File: src/rtl/lime_io_bridge.sv
// Host<->core I/O bridge: two first-word-fall-through FIFOs that decouple host
// valid/ready traffic from the core's pop/write strobes, plus sticky error flags.

module BridgeFifo #(
  parameter int WIDTH = 16,
  parameter int DEPTH = 4
) (
  input  logic                     CLK,
  input  logic                     Reset,
  input  logic [WIDTH-1:0]         pushData,
  input  logic                     pushReq,
  input  logic                     popReq,
  output logic [WIDTH-1:0]         headData,
  output logic                     notFull,
  output logic                     notEmpty,
  output logic [$clog2(DEPTH):0]   count
);

  localparam int AW = $clog2(DEPTH);
  localparam int CW = $clog2(DEPTH) + 1;

  logic [WIDTH-1:0] mem_q [DEPTH];
  logic [AW-1:0]    wrPtr_q, wrPtr_d;
  logic [AW-1:0]    rdPtr_q, rdPtr_d;
  logic [CW-1:0]    count_q, count_d;
  logic             pushOk, popOk;

  assign notFull  = (count_q < CW'(DEPTH));
  assign notEmpty = (count_q != '0);
  assign count    = count_q;
  assign pushOk   = pushReq && notFull;
  assign popOk    = popReq && notEmpty;
  // Head is masked while empty so stale storage never leaks out.
  assign headData = notEmpty ? mem_q[rdPtr_q] : '0;

  always_comb begin
    wrPtr_d = wrPtr_q;
    rdPtr_d = rdPtr_q;
    count_d = count_q;
    if (pushOk) wrPtr_d = wrPtr_q + AW'(1);
    if (popOk)  rdPtr_d = rdPtr_q + AW'(1);
    case ({pushOk, popOk})
      2'b10:   count_d = count_q + CW'(1);
      2'b01:   count_d = count_q - CW'(1);
      default: count_d = count_q;
    endcase
  end

  always_ff @(posedge CLK) begin
    if (!Reset) begin
      wrPtr_q <= '0;
      rdPtr_q <= '0;
      count_q <= '0;
    end else begin
      wrPtr_q <= wrPtr_d;
      rdPtr_q <= rdPtr_d;
      count_q <= count_d;
    end
  end

  always_ff @(posedge CLK) begin
    if (Reset && pushOk) mem_q[wrPtr_q] <= pushData;
  end

endmodule

module lime_io_bridge #(
  parameter int WIDTH     = 16,
  parameter int IN_DEPTH  = 4,
  parameter int OUT_DEPTH = 4
) (
  input  logic                        CLK,
  input  logic                        Reset,
  input  logic [WIDTH-1:0]            host_in_data,
  input  logic                        host_in_valid,
  output logic                        host_in_ready,
  output logic [WIDTH-1:0]            cpu_in_data,
  output logic                        cpu_in_avail,
  input  logic                        cpu_in_pop,
  input  logic [WIDTH-1:0]            cpu_out_data,
  input  logic                        cpu_out_write,
  output logic                        cpu_out_full,
  output logic [WIDTH-1:0]            host_out_data,
  output logic                        host_out_valid,
  input  logic                        host_out_ready,
  input  logic                        err_clr,
  output logic                        overflow_err,
  output logic                        underflow_err,
  output logic [$clog2(IN_DEPTH):0]   in_count,
  output logic [$clog2(OUT_DEPTH):0]  out_count
);

  logic outNotFull;
  logic overflowErr_q, overflowErr_d;
  logic underflowErr_q, underflowErr_d;

  BridgeFifo #(.WIDTH(WIDTH), .DEPTH(IN_DEPTH)) inFifo (
    .CLK      (CLK),
    .Reset    (Reset),
    .pushData (host_in_data),
    .pushReq  (host_in_valid),
    .popReq   (cpu_in_pop),
    .headData (cpu_in_data),
    .notFull  (host_in_ready),
    .notEmpty (cpu_in_avail),
    .count    (in_count)
  );

  BridgeFifo #(.WIDTH(WIDTH), .DEPTH(OUT_DEPTH)) outFifo (
    .CLK      (CLK),
    .Reset    (Reset),
    .pushData (cpu_out_data),
    .pushReq  (cpu_out_write),
    .popReq   (host_out_ready),
    .headData (host_out_data),
    .notFull  (outNotFull),
    .notEmpty (host_out_valid),
    .count    (out_count)
  );

  assign cpu_out_full  = !outNotFull;
  assign overflow_err  = overflowErr_q;
  assign underflow_err = underflowErr_q;

  // A fresh error event outranks a same-cycle clear.
  always_comb begin
    overflowErr_d  = overflowErr_q;
    underflowErr_d = underflowErr_q;
    if (err_clr) begin
      overflowErr_d  = 1'b0;
      underflowErr_d = 1'b0;
    end
    if (cpu_out_write && cpu_out_full) overflowErr_d  = 1'b1;
    if (cpu_in_pop && !cpu_in_avail)   underflowErr_d = 1'b1;
  end

  always_ff @(posedge CLK) begin
    if (!Reset) begin
      overflowErr_q  <= 1'b0;
      underflowErr_q <= 1'b0;
    end else begin
      overflowErr_q  <= overflowErr_d;
      underflowErr_q <= underflowErr_d;
    end
  end

endmodule

File: config.mk
export PLATFORM = ihp-sg13g2
export DESIGN_NAME = lime_io_bridge
export DESIGN_NICKNAME = d
export VERILOG_FILES = /design/src/rtl/lime_io_bridge.sv
export SDC_FILE = /design/constraint.sdc
export NUM_CORES = 1
export LEC_CHECK = 0
export ABC_AREA = 1
export BUFFER_PORTS_ARGS = -buffer_cell sg13g2_buf_2
export CORE_ASPECT_RATIO = 1.4
export CORE_UTILIZATION = 49
export DETAILED_ROUTE_END_ITERATION = 6
export GPL_TIMING_DRIVEN = 0
export PLACE_DENSITY = 0.79
export SLEW_MARGIN = 20
export SYNTH_ARGS = -nofsm -noshare
export SYNTH_HDL_FRONTEND = slang
export SYNTH_HIERARCHICAL = 1
export SYNTH_SLANG_ARGS = --single-unit
File: constraint.sdc
create_clock -name CLK -period 1.4 [get_ports CLK]
set_clock_uncertainty 0.15 [all_clocks]
set_input_delay 0.21 -clock CLK [delete_from_list [all_inputs] [get_ports CLK]]
set_output_delay 0.21 -clock CLK [all_outputs]
set_load 0.01 [all_outputs]
==> results.sh, run 1 <==
export IMPL_synthCells=822
export IMPL_cap_violations=0
export IMPL_clock_fmax_mhz=606
export IMPL_yosysTopAreaCell="dfrbpq_1"
export IMPL_clockBufferDepth=3
export IMPL_ys_top_cells_by_area="dfrbpq_1, a21oi_1, o21ai_1, nand2_1, nand2b_1"
export IMPL_synth_simple_gate_area_share_pct=19.0
export IMPL_clk_latency_ns=0.36
export IMPL_grt_pass1_vias=6787
export IMPL_outcome="complete, but fails checks"
export IMPL_port_buffers=82
export IMPL_fanout_violations=1
export IMPL_yosysWarningCount=5
export IMPL_synthXorXnorAreaFrac_pct=0.112
export IMPL_areaGrowthSynthToFinish_pct=43.0
export IMPL_start_util_pct=50.2
export IMPL_drt_total_wl_mm=32.9
export IMPL_layout_nets=1252
export IMPL_taps=0
export IMPL_clockRootBuffer="buf_8"
export IMPL_antenna_found_initial=0
export IMPL_cp_max_fo=8
export IMPL_finalCritPeriodShare_pct=118
export IMPL_avgViaCountPerCell=5.82
export IMPL_fin_ws_ns=-0.250
export IMPL_synthMuxAreaShare_pct=0
export IMPL_synth_compound_area_share_pct=17.0
export IMPL_place_gp_congestion=0.479
export IMPL_final_util_pct=71.7
export IMPL_rows=50
export IMPL_drive_above_1_share_pct=25.1
export IMPL_ys_types=25
export IMPL_grt_overflow=0
export IMPL_netlist_area_um2=13000
export IMPL_final_instance_count_excl_fill=1223
export IMPL_cts_inserted_buffers=49
export IMPL_min_period_ns=1.65
export IMPL_clk_pin_slew_worst_paths_ns=0.03
export IMPL_cp_arrival_ns=1.29
export IMPL_synth_avg_cell_area_um2=15.8
export IMPL_grt_pass1_wl_mm=47.6
export IMPL_drt_pass1_iterations=5
export IMPL_critical_path_slowest_cell="dfrbpq_1"
export IMPL_pin_count=83
export IMPL_hold_viol=0
export IMPL_grt_use_total_pct=10.8
export IMPL_grt_max_degree=17
export IMPL_drc=0
export IMPL_cp_common_cell="buf_2"
export IMPL_cellPowerDensity_nw_per_um2=841
export IMPL_yosysSeqAreaShare_pct=55.7
export IMPL_yosysTopAreaCellShare_pct=55.7
export IMPL_synth_seq_cells=148
export IMPL_setup_viol=32
export IMPL_via_count=7113
export IMPL_path_cells="inv_1 > buf_1 > buf_2 > a21oi_1 > o21ai_1 > a21oi_2 > buf_2"
export IMPL_ant_nets=0
export IMPL_vdd_ir_drop_max_uv=8690
export IMPL_wl_metal3_mm=11.2
export IMPL_cts_max_level=5
export IMPL_end_kind="output pin"
export IMPL_wl_per_cell_um=26.9
export IMPL_hold_class="in -> reg"
export IMPL_diodes=0
export IMPL_leakage_nw=623
export IMPL_critPathLaunchType="register"
export IMPL_rsz0062_at_grt="yes"
export IMPL_cp_slowest_stage_delay_ns=0.16
export IMPL_wl_metal2_mm=18.2
export IMPL_dp_cells=1095
export IMPL_critPathKind="reg -> out"
export IMPL_preCtsSetupSlack_ns=-0.399
export IMPL_reg2reg_slack_ns=0.06
export IMPL_crit_required_ns=1.04
export IMPL_die_h_um=228
export IMPL_fp_dieArea_um2=39400
export IMPL_die_x_um=173
export IMPL_cts_sinks=148
export IMPL_hpwl_mm=22.0
export IMPL_wl_metal4_mm=3.55
export IMPL_violations="fanout limit, setup timing"
export IMPL_core_area_um2=25900
export IMPL_drt_iter0_drc=570
export IMPL_relSlewSlack_pct=90.7
export IMPL_cts_tree="done"
export IMPL_synth_comb_area_leader="simple AND/OR/NAND/NOR gates"
export IMPL_worst_slew_pin_slew_ns=0.233
export IMPL_drv_slew=0
-- metal layers --
metal	track usage, %	part of all wire (%)	up-vias
Metal2	29.9	55	3246
Metal5	0	0.055	-
Metal4	1.84	11	4
Metal3	13.4	34	419
Metal1	-	-	3444
-- cells in the final DEF (no fill, tap or decap) --
cell type / count
a21oi_1: 98
a21oi_2: 37
and2_1: 2
buf_1: 26
buf_16: 27
buf_2: 124
buf_4: 16
buf_8: 59
dfrbpq_1: 143
dfrbpq_2: 5
dlygate4sd3_1: 40
inv_1: 89
inv_2: 5
inv_4: 7
inv_8: 2
nand2_1: 81
nand2_2: 13
nand2b_1: 65
nand3_1: 38
nand4_1: 4
nor2_1: 69
nor2_2: 9
nor2b_1: 5
nor2b_2: 1
nor3_1: 8
nor3_2: 1
nor4_2: 1
o21ai_1: 99
tiehi: 148
xnor2_1: 1
-- metrics by stage --
stage | TNS, ns | power (mW) | hold WS [ns] | area [um^2]
detailed placement | -27.82 | 9.90 | 0.129 | 15100
finish | -6.22 | 15.7 | 0.0253 | 18600
global placement | -2.58 | 9.72 | 0.125 | 14800
global route | -9.20 | 16.2 | 0.0264 | 18600
floorplan | 0 | 9.03 | 0.116 | 14100
CTS | -6.94 | 15.4 | 0.00661 | 18200
-- where the power goes --
group	total [mW]	internal, mW	switching [mW]
Clock	4.96	3.41	1.55
Sequential	7.66	7.27	0.388
Combinational	3.05	1.47	1.57
-- kinds of logic after synthesis --
kind of cell           after synthesis
AO/OA/AOI/OAI                      234
XOR/XNOR                             1
buffers and inverters              139
flip-flops                         148
other                                3
AND/OR/NAND/NOR                    297
-- state kept, by name (all words and copies together), names as in the netlist, named ones only --
signal and flops:
inFifo/count 3, inFifo/mem_q 64, inFifo/rdPtr_q 2, inFifo/wrPtr_q 2, outFifo/count 3, outFifo/mem_q 64
outFifo/rdPtr_q 2, outFifo/wrPtr_q 2, overflow_err 1, underflow_err 1
-- layout make-up --
class	count	area (um^2)
Fill cell	1155	7330
Sequential cell	148	7260
Multi-Input combinational cell	532	4830
Timing Repair Buffer	196	2530
Clock buffer	49	1500
Tie cell	148	1070
Buffer	47	778
Inverter	91	568
Clock inverter	12	65.3
-- path summary, 6_finish.rpt --
path	startpoint	endpoint	cells after the start
setup reg to reg	inFifo/count[2]	inFifo/mem_q[1][1]	9
setup / recovery	register	host_out_data[4]	7
hold reg to reg	inFifo/mem_q[0][5]	inFifo/mem_q[0][5]	2
hold / removal	cpu_out_write	outFifo/wrPtr_q[1]	4
-- synth_stat cells, drive strengths merged --
library cell and instances:
nor4 1, nor2 78, inv 91, tiehi 3, nand3 38, nand2 94
buf 48, nor2b 6, dfrbpq 148, a21oi 135, nand2b 65, o21ai 99
xnor2 1, nand4 4, and2 2, nor3 9
-- critical path: cells and delay by family (launching register included) --
family                 cells  cell delay (ns)
buffers and inverters      4             0.49
DFF                        1             0.16
AOI/OAI and AO/OA          3             0.29
-- what timing repair did --
item | CTS | global route
setup buffers | 18 | 10
hold endpoints to repair | 137 | 0
resized for setup | 120 | 62
pin swaps | 41 | 13
hold buffers | 40 | 0
setup endpoints to repair | 82 | 148
Note: power is estimated with default switching activity, not from simulation.
==> run 2, diff against run 1 <==
--- a/config.mk
+++ b/config.mk
@@ -17,3 +17,4 @@
 export SYNTH_HDL_FRONTEND = slang
 export SYNTH_HIERARCHICAL = 1
 export SYNTH_SLANG_ARGS = --single-unit
+export TNS_END_PERCENT = 20
==> run 2 against run 1 <==
Against the previous run:
- the run still ends with fanout limit, setup timing unresolved
- clock-buffer cell count unchanged
- fmax down 1.4%
- final area up 0.56%
- non-clock buffer count down 11
- flip-flop and latch count unchanged
- largest power group unchanged
==> results.sh, run 2 (same netlist as run 1, synthesis figures left out) <==
export IMPL_layout_commonest_cell="tiehi"
export IMPL_critPathLaunchType="register"
export IMPL_path_buf_inv=7
export IMPL_cp_max_fo=4
export IMPL_clock_fmax_mhz=598
export IMPL_leakage_nw=627
export IMPL_cp_arrival_ns=1.31
export IMPL_cellPowerDensity_nw_per_um2=836
export IMPL_drt_total_wl_mm=32.4
export IMPL_fin_ws_ns=-0.273
export IMPL_cp_slowest_stage_delay_ns=0.18
export IMPL_rows=50
export IMPL_cts_tree="done"
export IMPL_cts_max_level=5
export IMPL_r2r_start="inFifo/count[2]"
export IMPL_grt_pass1_vias=6761
export IMPL_regArea_um2=7260
export IMPL_diodes=0
export IMPL_taps=0
export IMPL_min_period_ns=1.67
export IMPL_via_count=7035
export IMPL_end_kind="output pin"
export IMPL_die_h_um=228
export IMPL_timing_rr_end="inFifo/mem_q[1][4]"
export IMPL_ant_nets=0
export IMPL_p_total_mw=15.6
export IMPL_rr_worst_depth=9
export IMPL_layout_nets=1241
export IMPL_whs_path_depth=4
export IMPL_drt_pass1_iterations=5
export IMPL_grt_pass1_wl_mm=47.5
export IMPL_finalCritPeriodShare_pct=119
export IMPL_clk_latency_ns=0.36
export IMPL_hold_class="in -> reg"
export IMPL_grt_max_degree=17
export IMPL_fanout_violations=1
export IMPL_port_buffers=82
export IMPL_fp_dieArea_um2=39400
export IMPL_hold_path_startpoint="cpu_out_write"
export IMPL_clk_pin_slew_worst_paths_ns=0.03
export IMPL_reg2reg_slack_ns=0.01
export IMPL_multi_input_area_um2=4850
export IMPL_grt_overflow=0
export IMPL_relSlewSlack_pct=83.4
export IMPL_drv_slew=0
export IMPL_crit_required_ns=1.04
export IMPL_hold_viol=0
export IMPL_vdd_ir_drop_max_uv=8110
export IMPL_clockRootBuffer="buf_8"
export IMPL_cts_sinks=148
export IMPL_drive_above_1_share_pct=25.6
export IMPL_worst_slew_pin_slew_ns=0.416
export IMPL_final_util_pct=72.1
export IMPL_min_to="outFifo/wrPtr_q[1]"
export IMPL_wl_per_cell_um=26.8
export IMPL_worstSetupPathDepth=10
export IMPL_clockBufferDepth=3
export IMPL_place_gp_congestion=0.479
export IMPL_cap_violations=0
export IMPL_hpwl_mm=22.0
export IMPL_start_util_pct=50.2
export IMPL_path_cells="buf_8 > inv_8 > buf_16 > buf_16 > buf_1 > buf_8 > a21oi_2 > o21ai_1 > a21oi_2 > buf_2"
export IMPL_grt_use_total_pct=10.8
export IMPL_rsz0062_at_grt="yes"
export IMPL_avgViaCountPerCell=5.80
export IMPL_critPathKind="reg -> out"
export IMPL_critical_path_slowest_cell="dfrbpq_1"
export IMPL_fillCellCount=1123
export IMPL_cts_inserted_buffers=49
export IMPL_mostFrequentLayoutCells="tiehi, dfrbpq_1, buf_2, o21ai_1, a21oi_1"
export IMPL_die_x_um=173
export IMPL_pin_count=83
export IMPL_critPathTopFamily="buffers and inverters"
export IMPL_outcome="complete, but fails checks"
export IMPL_setup_viol=32
export IMPL_antenna_found_initial=0
export IMPL_areaGrowthSynthToFinish_pct=43.8
export IMPL_drc=0
export IMPL_reg_largest_list="inFifo/mem_q x64, outFifo/mem_q x64"
export IMPL_core_area_um2=25900
export IMPL_violations="fanout limit, setup timing"
export IMPL_drt_iter0_drc=604
==> run 2: metal layers <==
metal / GRT usage [%] / vias up / wire [um] / part of all wire [%]
Metal5: 0 / - / 67 / 0.21
Metal4: 1.54 / 10 / 3200 / 9.9
Metal3: 13.4 / 369 / 11100 / 34
Metal2: 30.0 / 3230 / 18000 / 56
Metal1: - / 3426 / - / -
==> run 2: per-stage QoR <==
stage | hold WS [ns] | std cells | setup WS, ns | setup TNS, ns | cell area, um^2
5_1_grt | 0.0220 | 1212 | -0.362 | -9.24 | 18700
4_1_cts | 0.00685 | 1211 | -0.261 | -6.98 | 18200
3_3_place_gp | 0.125 | 1049 | -0.165 | -2.58 | 14800
6_report | 0.0267 | 1212 | -0.273 | -6.24 | 18700
2_1_floorplan | 0.116 | 967 | 0.187 | 0 | 14100
3_5_place_dp | 0.129 | 1095 | -0.399 | -27.82 | 15100
==> run 2: cell type report <==
cell class,instances,share of cell area [%]
plain buffers,46,4.19
clock buffers,49,8.04
clock inverters,12,0.349
inverters,91,3.03
multi-input cells,532,25.9
flip-flops and latches,148,38.8
tie cells,148,5.74
repair buffers,186,13.9
==> run 2: timing repair <==
action	4_1_cts	5_1_grt
cloned	0	0
hold buffers	41	0
gates resized for setup	124	81
hold endpoints to repair	137	0
setup endpoints to repair	82	149
setup buffers	14	3
pin swaps	33	11
==> run 2: worst max path at each step <==
stage | slack [ns] | end | startpoint
after floorplan | 0.19 | cpu_in_data[10] | inFifo/count[1]
after global placement | -0.16 | cpu_in_data[5] | inFifo/count[1]
after detailed placement | -0.40 | inFifo/mem_q[3][5] | Reset
after CTS | -0.26 | cpu_in_data[2] | register
after global routing | -0.36 | host_out_data[15] | register
final | -0.27 | host_out_data[15] | register
==> run 2: where the power goes <==
part / total (mW) / internal (mW) / switching [mW]
Combinational: 3.04 / 1.48 / 1.56
Clock: 4.95 / 3.41 / 1.54
Sequential: 7.66 / 7.27 / 0.392
Total: 15.6 / 12.2 / 3.49
==> run 2: worst reg2reg max path, stage delays in order, from the launching register on <==
cell and delay (ns):
dfrbpq_2 0.20, inv_4 0.04, nand2_2 0.08, inv_4 0.04
nand2_2 0.09, nor2b_2 0.20, buf_2 0.16, buf_4 0.13
nor2_1 0.06, a21oi_1 0.11
==> run 3, diff against run 2 <==
--- a/config.mk
+++ b/config.mk
@@ -11,10 +11,9 @@
 export CORE_UTILIZATION = 49
 export DETAILED_ROUTE_END_ITERATION = 6
 export GPL_TIMING_DRIVEN = 0
-export PLACE_DENSITY = 0.79
+export PLACE_DENSITY_LB_ADDON = 0.12
 export SLEW_MARGIN = 20
 export SYNTH_ARGS = -nofsm -noshare
 export SYNTH_HDL_FRONTEND = slang
-export SYNTH_HIERARCHICAL = 1
 export SYNTH_SLANG_ARGS = --single-unit
 export TNS_END_PERCENT = 20
==> run 3 against run 2 <==
Against the previous run:
- the run still ends with fanout limit, setup timing unresolved
- via count down 2.4%
- register-to-register slack better by 0.02 ns
- wire length increased by 1.4%
- largest power group unchanged
==> results.sh, run 3 <==
export IMPL_areaGrowthSynthToFinish_pct=47.3
export IMPL_core_area_um2=25900
export IMPL_final_setup_tns_ns=-3.32
export IMPL_r2r_start="inFifo.count[2]"
export IMPL_p_total_mw=16.2
export IMPL_design_area_um2=19100
export IMPL_yosysSeqAreaShare_pct=55.9
export IMPL_cts_max_level=5
export IMPL_reg_largest_list="inFifo.mem_q x64, outFifo.mem_q x64"
export IMPL_clk_latency_ns=0.36
export IMPL_cellPowerDensity_nw_per_um2=849
export IMPL_clockBufferDepth=3
export IMPL_yosysWarningCount=1
export IMPL_critPathKind="reg -> out"
export IMPL_final_instance_count_excl_fill=1211
export IMPL_clk_pin_slew_worst_paths_ns=0.03
export IMPL_preCtsSetupSlack_ns=-0.239
export IMPL_layout_commonest_cell="o21ai_1"
export IMPL_drt_pass1_iterations=4
export IMPL_setup_viol=32
export IMPL_clock_fmax_mhz=649
export IMPL_outcome="complete, but fails checks"
export IMPL_drc=0
export IMPL_drt_iter0_drc=567
export IMPL_taps=0
export IMPL_grt_use_total_pct=11.1
export IMPL_violations="fanout limit, setup timing"
export IMPL_fp_dieArea_um2=39300
export IMPL_cap_violations=0
export IMPL_synth_common_cells="o21ai_1, dfrbpq_1, a21oi_1"
export IMPL_rr_worst_depth=9
export IMPL_critPathLaunchType="register"
export IMPL_yosysTopAreaCell="dfrbpq_1"
export IMPL_ys_top_cells_by_area="dfrbpq_1, o21ai_1, a21oi_1, nand2_1, inv_1"
export IMPL_dp_cells=1084
export IMPL_end_kind="output pin"
export IMPL_die_h_um=228
export IMPL_ant_nets=0
export IMPL_ys_flop_type="dfrbpq_1"
export IMPL_cp_slowest_stage_delay_ns=0.19
export IMPL_rsz0062_at_grt="yes"
export IMPL_cts_sinks=148
export IMPL_antenna_found_initial=0
export IMPL_cp_arrival_ns=1.18
export IMPL_timing_rr_end="inFifo.mem_q[0][2]"
export IMPL_drv_slew=0
export IMPL_reg2reg_slack_ns=0.03
export IMPL_clockRootBuffer="buf_8"
export IMPL_layout_nets=1240
export IMPL_cp_max_fo=8
export IMPL_grt_pass1_vias=6758
export IMPL_cp_common_cell="buf_16"
export IMPL_grt_pass1_wl_mm=48.1
export IMPL_ys_types=25
export IMPL_path_cells="inv_4 > buf_16 > buf_16 > buf_16 > a21oi_2 > o21ai_1 > a21oi_1 > buf_2"
export IMPL_grt_overflow=0
export IMPL_cts_tree="done"
export IMPL_die_x_um=173
export IMPL_grt_max_degree=17
export IMPL_crit_required_ns=1.04
export IMPL_place_gp_congestion=0.486
export IMPL_hold_class="in -> reg"
export IMPL_drt_total_wl_mm=32.9
export IMPL_yosysTopAreaCellShare_pct=55.9
export IMPL_avgViaCountPerCell=5.67
export IMPL_pin_count=83
export IMPL_yosysMostFrequentCell="o21ai_1"
export IMPL_start_util_pct=50.2
export IMPL_finalCritPeriodShare_pct=110
export IMPL_synthCells=810
export IMPL_port_buffers=81
export IMPL_fin_ws_ns=-0.142
export IMPL_synth_avg_cell_area_um2=16.0
export IMPL_crit_end="cpu_in_data[12]"
export IMPL_cts_inserted_buffers=49
export IMPL_rows=50
export IMPL_fanout_violations=1
export IMPL_hpwl_mm=23.1
export IMPL_hold_viol=0
export IMPL_via_count=6868
export IMPL_synth_seq_cells=148
export IMPL_critical_path_slowest_cell="dfrbpq_2"
export IMPL_vdd_ir_drop_max_uv=9460
export IMPL_relSlewSlack_pct=86.7
export IMPL_diodes=0
export IMPL_wl_per_cell_um=27.1
export IMPL_worst_slew_pin_slew_ns=0.333
export IMPL_leakage_nw=605
export IMPL_place_area_um2=15100
export IMPL_drive_above_1_share_pct=29.6
export IMPL_min_period_ns=1.54
export IMPL_mostFrequentLayoutCells="o21ai_1, tiehi, dfrbpq_1, inv_1, buf_2"
export IMPL_netlist_area_um2=13000
==> run 3: cell count changes in the layout (fill, tap and decap cells not counted), moves of 12 or more <==
| cell | delta |
|---|---|
| o21ai_1 | +80 |
| nand2b_1 | -63 |
| nor2_1 | -38 |
| nand2_2 | +35 |
| nand3_1 | -33 |
| a21oi_1 | -32 |
| inv_1 | +27 |
| a21oi_2 | +15 |
| buf_8 | +13 |
| nor2_2 | -13 |
| nand2_1 | +12 |
==> run 3: critical path: cells and delay by family, from the launching register on <==
kind	cells	cell delay, ns
flops	1	0.19
buf+inv	5	0.38
compound gates	3	0.25
==> run 3: repair_timing <==
action                                  4_1_cts  5_1_grt
endpoints found under the setup margin      131      127
hold buffers                                 40        1
endpoints found under the hold margin       141        1
resized for setup                           189       70
setup buffers                                18        7
pin swaps                                    25        7
==> run 3: worst min path at each step <==
stage	cells after the start	slack, ns	from	endpoint
after floorplan	2	0.12	outFifo.mem_q[1][10]	outFifo.mem_q[1][10]
after global placement	2	0.13	inFifo.mem_q[1][15]	inFifo.mem_q[1][15]
after detailed placement	2	0.13	inFifo.mem_q[3][2]	inFifo.mem_q[3][2]
after CTS	5	0.01	Reset	outFifo.mem_q[2][15]
after global routing	5	0.03	Reset	outFifo.mem_q[2][0]
final	5	0.04	Reset	outFifo.mem_q[2][0]
==> run 3: kinds of logic after synthesis <==
logic type,after synthesis,share of synthesized area [%]
AO/OA/AOI/OAI,298,20.9
XOR/XNOR,3,0.336
buffers and inverters,162,9.76
flip-flops,148,55.9
other,1,0.0559
AND/OR/NAND/NOR,198,13.1
==> run 3: per-stage QoR <==
step / hold slack [ns] / utilization, %
finish: 0.0356 / 73.9
global route: 0.0252 / 73.9
CTS: 0.0120 / 71.9
detailed placement: 0.133 / 58.4
global placement: 0.129 / 57.2
floorplan: 0.119 / -
==> run 3: area by class of cell <==
cell class | count | area [um^2]
sequential | 148 | 7260
fill | 1101 | 6750
multi-input combinational | 499 | 4770
timing repair buffer | 193 | 2820
clock buffer | 49 | 1500
tie | 148 | 1070
buffer | 50 | 956
inverter | 112 | 664
clock inverter | 12 | 65.3
==> run 3: layer usage <==
| metal | vias up | track usage [%] | wire, um |
|---|---|---|---|
| Metal5 | - | 0 | 9 |
| Metal4 | 2 | 1.24 | 2910 |
| Metal3 | 325 | 14.3 | 11800 |
| Metal2 | 3123 | 30.6 | 18200 |
| Metal1 | 3418 | - | - |
==> run 3: report_power, final <==
group / internal (mW) / total (mW) / switching [mW]
Combinational: 1.75 / 3.66 / 1.91
Sequential: 7.32 / 7.63 / 0.318
Clock: 3.41 / 4.93 / 1.52
